`src/rtl/scratchpad_stream_reader.sv`:
```
`default_nettype none
// ============================================================================
// Module   : scratchpad_stream_reader
// Brief    : Issues sequential scratchpad reads and drains the returning words
//            to a master AXI-Stream through a credit-checked output FIFO.
// Revision : 1.0 - initial release
// ============================================================================
module scratchpad_stream_reader #(
    parameter int DATA_WIDTH = 32,
    parameter int RD_LATENCY = 2,
    parameter int FIFO_DEPTH = 4
) (
    input  logic                  clk,
    input  logic                  rst,
    input  logic                  start,
    input  logic [15:0]           len,
    input  logic                  wr_busy,
    output logic                  busy,
    output logic                  done,
    output logic                  dma_rd_en,
    output logic [15:0]           dma_read_pointer,
    input  logic [DATA_WIDTH-1:0] dma_rd_data,
    output logic [DATA_WIDTH-1:0] m_axis_tdata,
    output logic                  m_axis_tvalid,
    input  logic                  m_axis_tready,
    output logic                  m_axis_tlast
);
    localparam int c_PTR_W = (FIFO_DEPTH > 1) ? $clog2(FIFO_DEPTH) : 1;
    localparam int c_CNT_W = $clog2(FIFO_DEPTH + 1);
    localparam int c_OCC_W = $clog2(FIFO_DEPTH + RD_LATENCY + 1) + 1;

    typedef enum logic [1:0] {
        S_IDLE  = 2'd0,
        S_RUN   = 2'd1,
        S_DRAIN = 2'd2
    } state_t;

    state_t                  r_state;
    state_t                  w_state_nxt;
    logic [15:0]             r_len;
    logic [15:0]             r_issued;
    logic [15:0]             r_accepted;
    logic                    r_done;
    logic [RD_LATENCY-1:0]   r_pipe;
    logic [DATA_WIDTH-1:0]   r_mem [FIFO_DEPTH];
    logic [c_PTR_W-1:0]      r_wptr;
    logic [c_PTR_W-1:0]      r_rptr;
    logic [c_CNT_W-1:0]      r_count;

    logic                    w_start_ok;
    logic                    w_start_run;
    logic                    w_push;
    logic                    w_pop;
    logic                    w_last_pop;
    logic                    w_issue;
    logic [c_OCC_W-1:0]      w_in_flight;
    logic [c_OCC_W-1:0]      w_occupied;

    assign w_start_ok  = (r_state == S_IDLE) && start;
    assign w_start_run = w_start_ok && (len != 16'd0);
    assign w_push      = r_pipe[RD_LATENCY-1];
    assign w_pop       = m_axis_tvalid && m_axis_tready;
    assign w_last_pop  = w_pop && m_axis_tlast;

    // Every word in the latency pipe already owns a FIFO slot; a pop this
    // cycle returns its slot in time for this cycle's issue decision.
    always_comb begin
        w_in_flight = '0;
        for (int i = 0; i < RD_LATENCY; i++) begin
            w_in_flight = w_in_flight + c_OCC_W'(r_pipe[i]);
        end
    end

    assign w_occupied = w_in_flight + c_OCC_W'(r_count) - c_OCC_W'(w_pop);
    assign w_issue    = (r_state == S_RUN) && !wr_busy && (r_issued < r_len)
                        && (w_occupied < c_OCC_W'(FIFO_DEPTH));

    always_ff @(posedge clk or posedge rst) begin
        if (rst) begin
            r_state <= S_IDLE;
        end else begin
            r_state <= w_state_nxt;
        end
    end

    always_comb begin
        w_state_nxt = r_state;
        case (r_state)
            S_IDLE:  if (w_start_run) w_state_nxt = S_RUN;
            S_RUN:   if (w_issue && ((r_issued + 16'd1) == r_len)) w_state_nxt = S_DRAIN;
            S_DRAIN: if (w_last_pop) w_state_nxt = S_IDLE;
            default: w_state_nxt = S_IDLE;
        endcase
    end

    always_ff @(posedge clk or posedge rst) begin
        if (rst) begin
            r_len      <= '0;
            r_issued   <= '0;
            r_accepted <= '0;
            r_done     <= 1'b0;
            r_pipe     <= '0;
        end else begin
            r_done <= (w_start_ok && (len == 16'd0)) || ((r_state == S_DRAIN) && w_last_pop);
            r_pipe <= (r_pipe << 1) | RD_LATENCY'(w_issue);
            if (w_start_run) begin
                r_len      <= len;
                r_issued   <= '0;
                r_accepted <= '0;
            end else begin
                if (w_issue) r_issued   <= r_issued + 16'd1;
                if (w_pop)   r_accepted <= r_accepted + 16'd1;
            end
        end
    end

    always_ff @(posedge clk or posedge rst) begin
        if (rst) begin
            r_wptr  <= '0;
            r_rptr  <= '0;
            r_count <= '0;
        end else begin
            if (w_push) r_wptr <= r_wptr + c_PTR_W'(1);
            if (w_pop)  r_rptr <= r_rptr + c_PTR_W'(1);
            case ({w_push, w_pop})
                2'b10:   r_count <= r_count + c_CNT_W'(1);
                2'b01:   r_count <= r_count - c_CNT_W'(1);
                default: r_count <= r_count;
            endcase
        end
    end

    always_ff @(posedge clk) begin
        if (w_push) r_mem[r_wptr] <= dma_rd_data;
    end

`ifndef SYNTHESIS
    always_ff @(posedge clk) begin
        if (!rst) begin
            assert (!(w_push && !w_pop && (r_count == c_CNT_W'(FIFO_DEPTH))));
        end
    end
`endif

    assign busy             = (r_state != S_IDLE);
    assign done             = r_done;
    assign dma_rd_en        = w_issue;
    assign dma_read_pointer = r_issued;
    assign m_axis_tvalid    = (r_count != '0);
    assign m_axis_tdata     = r_mem[r_rptr];
    assign m_axis_tlast     = m_axis_tvalid && (r_accepted == (r_len - 16'd1));

endmodule
`default_nettype wire
```
`config.mk`:
```
export PLATFORM = ihp-sg13g2
export DESIGN_NAME = scratchpad_stream_reader
export DESIGN_NICKNAME = d
export VERILOG_FILES = /design/src/rtl/scratchpad_stream_reader.sv
export SDC_FILE = /design/constraint.sdc
export NUM_CORES = 1
export LEC_CHECK = 0
export BUFFER_PORTS_ARGS = -buffer_cell sg13g2_buf_2
export CAP_MARGIN = 10
export CORE_ASPECT_RATIO = 0.8
export CORE_UTILIZATION = 51
export DETAILED_ROUTE_END_ITERATION = 16
export PLACE_DENSITY = 0.73
export SYNTH_ARGS = -nofsm -noshare
export SYNTH_HDL_FRONTEND = slang
export SYNTH_SLANG_ARGS = --single-unit
```
`constraint.sdc`:
```
create_clock -name clk -period 2.2 [get_ports clk]
set_clock_uncertainty 0.05 [all_clocks]
set_input_delay 0.33 -clock clk [delete_from_list [all_inputs] [get_ports clk]]
set_output_delay 0.33 -clock clk [all_outputs]
set_load 0.05 [all_outputs]
```
==> impl_metrics.tcl, run 1 <==
set metrics [dict create \
    pre_cts_ws_ns 0.2809 \
    worst_slack_ns 0.07127 \
    worst_slew_pin_slew_ns 0.5915 \
    run_status "complete, but fails checks" \
    nFillCells 1648 \
    holdPathEnd "r_len[5]" \
    netSwitchingFraction 0.2655 \
    critPathLaunchType "register" \
    vias 6524 \
    coreArea_sq_um 33700 \
    wl_metal3_microns 13970 \
    clock_path_buffers 3 \
    min_path_type "in -> reg" \
    drt_iter0_markers 247 \
    first_global_vias 7071 \
    utilization 0.6228 \
    setup-violations-final 0 \
    synth_area_leaders "dfrbpq_1 52%, mux2_1 15%, mux4_1 6.9%" \
    firstDrtPassIters 4 \
    syn-instance-count 816 \
    sequentialPowerShare 0.478 \
    final_area_sq_um 20990 \
    grt_use_metal4 0 \
    slew_headroom 0.7641 \
    syn_area_sq_um 17660 \
    max_freq_ghz 0.4698 \
    whs_ns 0.07140 \
    gr-total-overflow 0 \
    io_pins 106 \
    grt_pass1_wl_microns 47270 \
    rsz0062_at_grt "true" \
    dp_cells 1032 \
    yosysWarnings 1 \
    insertion_delay_ns 0.37 \
    reg2reg_from "dma_read_pointer[0]" \
    post-route-period-util 0.9676 \
    hold_depth 3 \
    die_h_microns 201.4 \
    metal2_length_microns 16230 \
    grt_util_all_layers 0.08264 \
    hpwl_microns 22910 \
    grt_max_degree 17 \
    diodes 0 \
    synth_cell_types 38 \
    synth_comb_area_leader "multiplexers" \
    antenna_left 0 \
    p_sw_mw 3.922 \
    clkTransAtPathRegs_ns 0.03 \
    synth_compound_area_frac 0.04500 \
    drv_cap 0 \
    r2r_setup_slack_ns 0.29 \
    final_common_cell "dfrbpq_1" \
    cts_buffers 49 \
    gp_congestion 0.5244 \
    gr-usage-metal2 0.1955 \
    htreeDepth 5 \
    crit_type "reg -> out" \
    ir_worst_vdd_mv 10.23 \
    cp_max_fo 6 \
    synth_area_leader_cell "dfrbpq_1" \
    viasPerCell 5.883 \
    finalNonFillerCells 1109 \
    clock-sinks 188 \
    maxSlewViolCount 0 \
    finalSetupTns_ns 0 \
    p_clk_frac 0.219 \
    avgRoutedWirePerCell_microns 27.43 \
    min_from "len[5]" \
    r2r_end "r_state[1]" \
    hold_buffers 0 \
    arrival_ns 1.75 \
    final_nets 1160 \
    die_x_microns 243.0 \
    areaGrowthSynthToFinish_pct 18.88 \
    violations "fanout limit" \
    yosysSeqAreaShare 0.5216 \
    ys_ff_latch 188 \
    p_leak_nw 937.8 \
    drv_fanout 1 \
    p_comb_frac 0.303 \
    required_ns 1.82 \
    grt-busiest-layer "Metal2" \
    drt-total-wl_microns 30420 \
    rows 43 \
    reg2reg_depth 8 \
    synth-simple-area-share 0.1187 \
    metal4_length_microns 217 \
    start_util 0.5239 \
    final_cell_mix "182 x dfrbpq_1, 147 x mux2_1, 128 x tiehi, 121 x buf_2, 72 x buf_1" \
    endpoint_kind "output port" \
    port_buffers 105 \
    synth_area_per_cell_sq_um 21.64 \
    synth_ff_type "dfrbpq_1" \
    drive_above_1_share 0.1749 \
    cts_tree "built" \
    cts-root-buf "buf_8" \
    synthMuxAreaShare 0.2212 \
    drcViolationCount 0 \
    p_per_area_nw_per_um2 703.7 \
    hold_violations 0 \
    min_period_ns 2.129 \
    grt_use_metal3 0.1405 \
    dieArea_sq_um 48950 \
    n_tap_cell 0 \
    antenna_found_initial 0 \
    synth_xor_area_frac 0.03864 \
    synth_largest_type_area_fraction 0.5216 \
    critPathLaunch "r_len[15]" \
    internal_power_mw 10.85 \
    power_mw 14.77 \
    placed_area_sq_um 19230 \
]
==> cell families (layout without fill, tap and decap cells) <==
family | after synthesis | after routing
AOI/OAI and AO/OA | 79 | 79
xor gates and xnor gates | 47 | 47
buffers and inverters | 103 | 269
DFF | 188 | 188
muxes | 180 | 180
other | 1 | 128
and+or+nand+nor | 218 | 218
==> synthesized netlist by cell type (all sizes together) (13+ instances only) <==
| cell type | number |
|---|---|
| dfrbpq | 188 |
| mux2 | 148 |
| buf | 85 |
| nor2 | 41 |
| o21ai | 34 |
| mux4 | 32 |
| nand2 | 29 |
| a21oi | 26 |
| xnor2 | 24 |
| xor2 | 23 |
| nor2b | 22 |
| nand3 | 19 |
| inv | 18 |
| nand2b | 18 |
| nand4 | 16 |
| or3 | 15 |
| nor3 | 13 |
==> layout make-up <==
cell class / count / area [sq um] / area share
Clock buffer: 49 / 1504 / 0.07166
Clock inverter: 4 / 21.77 / 0.001037
Inverter: 18 / 97.98 / 0.004668
Multi-Input combinational cell: 524 / 7497 / 0.3572
Sequential cell: 188 / 9221 / 0.4393
Tie cell: 128 / 929.0 / 0.04426
Timing Repair Buffer: 198 / 1720 / 0.08194
==> layer usage <==
| metal | part of all wire | vias up |
|---|---|---|
| Metal5 | 0 | - |
| Metal4 | 0.0071 | 0 |
| Metal3 | 0.46 | 43 |
| Metal2 | 0.53 | 2949 |
| Metal1 | - | 3532 |
==> registers in the layout, indices dropped and copies added (netlist names), 2 cells and up <==
name and cells:
r_state 2, r_count 3, r_mem 128, r_accepted 16
r_len 16, r_rptr 2, r_wptr 2, dma_read_pointer 16
r_pipe 2
==> power by group through the flow <==
stage	clock network [mW]	logic, mW	registers (mW)
floorplan	0	3.58	6.90
global placement	0	4.45	7.08
detailed placement	0	4.51	7.11
CTS	3.26	4.54	7.08
global route	3.40	4.77	7.18
finish	3.23	4.48	7.06
==> worst max-delay path by stage <==
stage | to
floorplan | m_axis_tlast
global placement | m_axis_tlast
detailed placement | m_axis_tlast
CTS | m_axis_tlast
global route | dma_rd_en
finish | dma_rd_en
==> critical path, stage by stage (launching register included) <==
cell	delay, ns
dfrbpq_1	0.23
xnor2_1	0.19
nand4_1	0.24
or4_1	0.27
a21o_2	0.18
and2_1	0.12
buf_2	0.15
==> what timing repair did <==
item	in CTS	in global routing
setup buffers	2	22
gates resized for setup	5	10
pin swaps	5	10
endpoints found under the setup margin	2	2
No activity file was read; power rests on OpenSTA's default activity.
==> inputs of run 2 (changes only) <==
--- a/config.mk
+++ b/config.mk
@@ -10,6 +10,7 @@
 export CORE_ASPECT_RATIO = 0.8
 export CORE_UTILIZATION = 51
 export DETAILED_ROUTE_END_ITERATION = 16
+export GPL_TIMING_DRIVEN = 0
 export PLACE_DENSITY = 0.73
 export SYNTH_ARGS = -nofsm -noshare
 export SYNTH_HDL_FRONTEND = slang
==> run 2 against run 1 <==
Worst hold slack improved by 0.0093 ns. Global-route usage up 0.55 points. Sequential power decreased by 2%. Clock power barely moved. Clock-buffer cell count did not move. Total power rose by 1.2%. The run ends with fanout limit, setup timing unresolved. Die area is the same. Routed wire length rose by 7.0%. Largest power group unchanged. Non-clock buffer count increased by 50. Largest cell class unchanged.
==> impl_metrics.tcl, run 2 (same netlist as run 1, synthesis figures left out) <==
set metrics [dict create \
    slew_headroom 0.8223 \
    internal_power_mw 10.96 \
    post-route-period-util 1.007 \
    cp_max_fo 5 \
    netSwitchingFraction 0.2667 \
    final_area_sq_um 21610 \
    firstDrtPassIters 4 \
    drcViolationCount 0 \
    final_nets 1210 \
    port_buffers 104 \
    antenna_found_initial 0 \
    cp_cell_sequence "buf_8 -> or4_1 -> buf_8 -> nor4_2 -> xor2_1 -> a221oi_1 -> or4_1 -> nor2_2 -> buf_8" \
    nFillCells 1568 \
    utilization 0.6412 \
    required_ns 1.82 \
    clkTransAtPathRegs_ns 0.03 \
    n_tap_cell 0 \
    gr-total-overflow 0 \
    power_mw 14.95 \
    antenna_left 0 \
    min_path_type "in -> reg" \
    clock_path_buffers 3 \
    areaGrowthSynthToFinish_pct 22.39 \
    p_comb_frac 0.319 \
    hpwl_microns 24310 \
    drt_iter0_markers 275 \
    p_leak_nw 921.7 \
    drive_above_1_share 0.1855 \
    first_global_vias 7299 \
    drv_cap 0 \
    p_clk_frac 0.217 \
    worst_slack_ns -0.01591 \
    max_freq_ghz 0.4513 \
    endpoint_kind "output port" \
    p_sw_mw 3.987 \
    rsz0062_at_grt "true" \
    finalNonFillerCells 1159 \
    htreeDepth 5 \
    rows 43 \
    reg2reg_from "dma_read_pointer[0]" \
    min_from "len[14]" \
    hold_buffers 0 \
    worst_slew_pin_slew_ns 0.4456 \
    clock-sinks 188 \
    run_status "complete, but fails checks" \
    final_cell_mix "185 x dfrbpq_1, 147 x mux2_1, 128 x tiehi, 125 x buf_2, 98 x buf_1" \
    start_util 0.5239 \
    io_pins 106 \
    hold_violations 0 \
    largest_register "r_mem" \
    cts_buffers 49 \
    slowest_stage "or4_1" \
    critPathLaunch "r_len[2]" \
    insertion_delay_ns 0.38 \
    ir_worst_vdd_mv 4.685 \
    min_period_ns 2.216 \
    grt_pass1_wl_microns 49760 \
    avgRoutedWirePerCell_microns 28.07 \
    sequentialPowerShare 0.465 \
    coreArea_sq_um 33700 \
    cts_tree "built" \
    arrival_ns 1.84 \
    critPathLaunchType "register" \
    final_common_cell "dfrbpq_1" \
    die_x_microns 243.0 \
    grt_util_all_layers 0.08811 \
    gp_congestion 0.5243 \
    p_per_area_nw_per_um2 691.7 \
    placed_area_sq_um 19850 \
    dp_cells 1092 \
    largest_register_ffs 128 \
    grt_max_degree 17 \
    vias 6815 \
    path_common_cell "buf_8" \
    dieArea_sq_um 48950 \
    drv_fanout 1 \
    setup-violations-final 1 \
    violations "fanout limit, setup timing" \
    viasPerCell 5.880 \
    critPathMaxStageDelay_ns 0.25 \
    crit_type "reg -> out" \
    maxSlewViolCount 0 \
    die_h_microns 201.4 \
    diodes 0 \
    cts-root-buf "buf_8" \
    drt-total-wl_microns 32530 \
]
==> run 2: cell count changes in the layout (fill, tap and decap cells not counted), sizes merged <==
| cell | delta |
|---|---|
| buf | +50 |
==> run 2: per-stage QoR <==
step | hold WS, ns | TNS, ns | worst slack (ns)
6_report | 0.08075 | -0.01591 | -0.01591
5_1_grt | 0.03127 | -0.1218 | -0.1093
4_1_cts | 0.06402 | -0.1598 | -0.1081
3_5_place_dp | 0.1935 | 0 | 0.02877
3_3_place_gp | 0.1863 | 0 | 0.06156
2_1_floorplan | 0.1702 | 0 | 0.3531
==> run 2: per-layer routing <==
layer | GRT usage | wire, microns
Metal5 | 0 | 0
Metal4 | 0.0003630 | 398
Metal3 | 0.1517 | 15210
Metal2 | 0.2057 | 16920
==> run 2: path summary, 6_finish.rpt <==
kind,slack (ns),cells after the start,end
worst max-delay path,-0.02,9,m_axis_tlast
worst min-delay path,0.08,3,r_len[14]
worst max register to register,0.17,12,r_state[1]
worst min register to register,0.20,0,r_pipe[1]
max in group asynchronous,1.05,6,r_accepted[10]
min in group asynchronous,0.43,4,r_len[10]
==> run 2: power by group through the flow <==
| stage | logic, mW | registers [mW] | clock network (mW) |
|---|---|---|---|
| 2_1_floorplan | 3.58 | 6.90 | 0 |
| 5_1_grt | 5.07 | 7.06 | 3.42 |
| 4_1_cts | 4.79 | 6.96 | 3.28 |
| 6_report | 4.76 | 6.94 | 3.24 |
| 3_5_place_dp | 4.75 | 6.99 | 0 |
| 3_3_place_gp | 4.62 | 6.96 | 0 |
==> run 2: worst max-delay path, delay by kind of cell, from the launching register on <==
family                 cells  cell delay, ns
XOR/XNOR                   1            0.16
AND/OR/NAND/NOR            4            0.73
buffers and inverters      3            0.30
AO/OA/AOI/OAI              1            0.09
flip-flops                 1            0.18
==> run 2: area by class of cell <==
cell class,count,area [sq um],area share
timing repair buffer,169,1557,0.07203
clock buffer,49,1504,0.06960
buffer,79,791.1,0.03660
multi-input combinational,524,7495,0.3468
inverter,18,97.98,0.004534
sequential,188,9215,0.4264
clock inverter,4,21.77,0.001007
tie,128,929.0,0.04299
==> run 2: timing repair <==
action	in CTS	in global routing
endpoints found under the setup margin	26	10
resized for setup	16	19
pin swaps	11	21
setup buffers	8	12
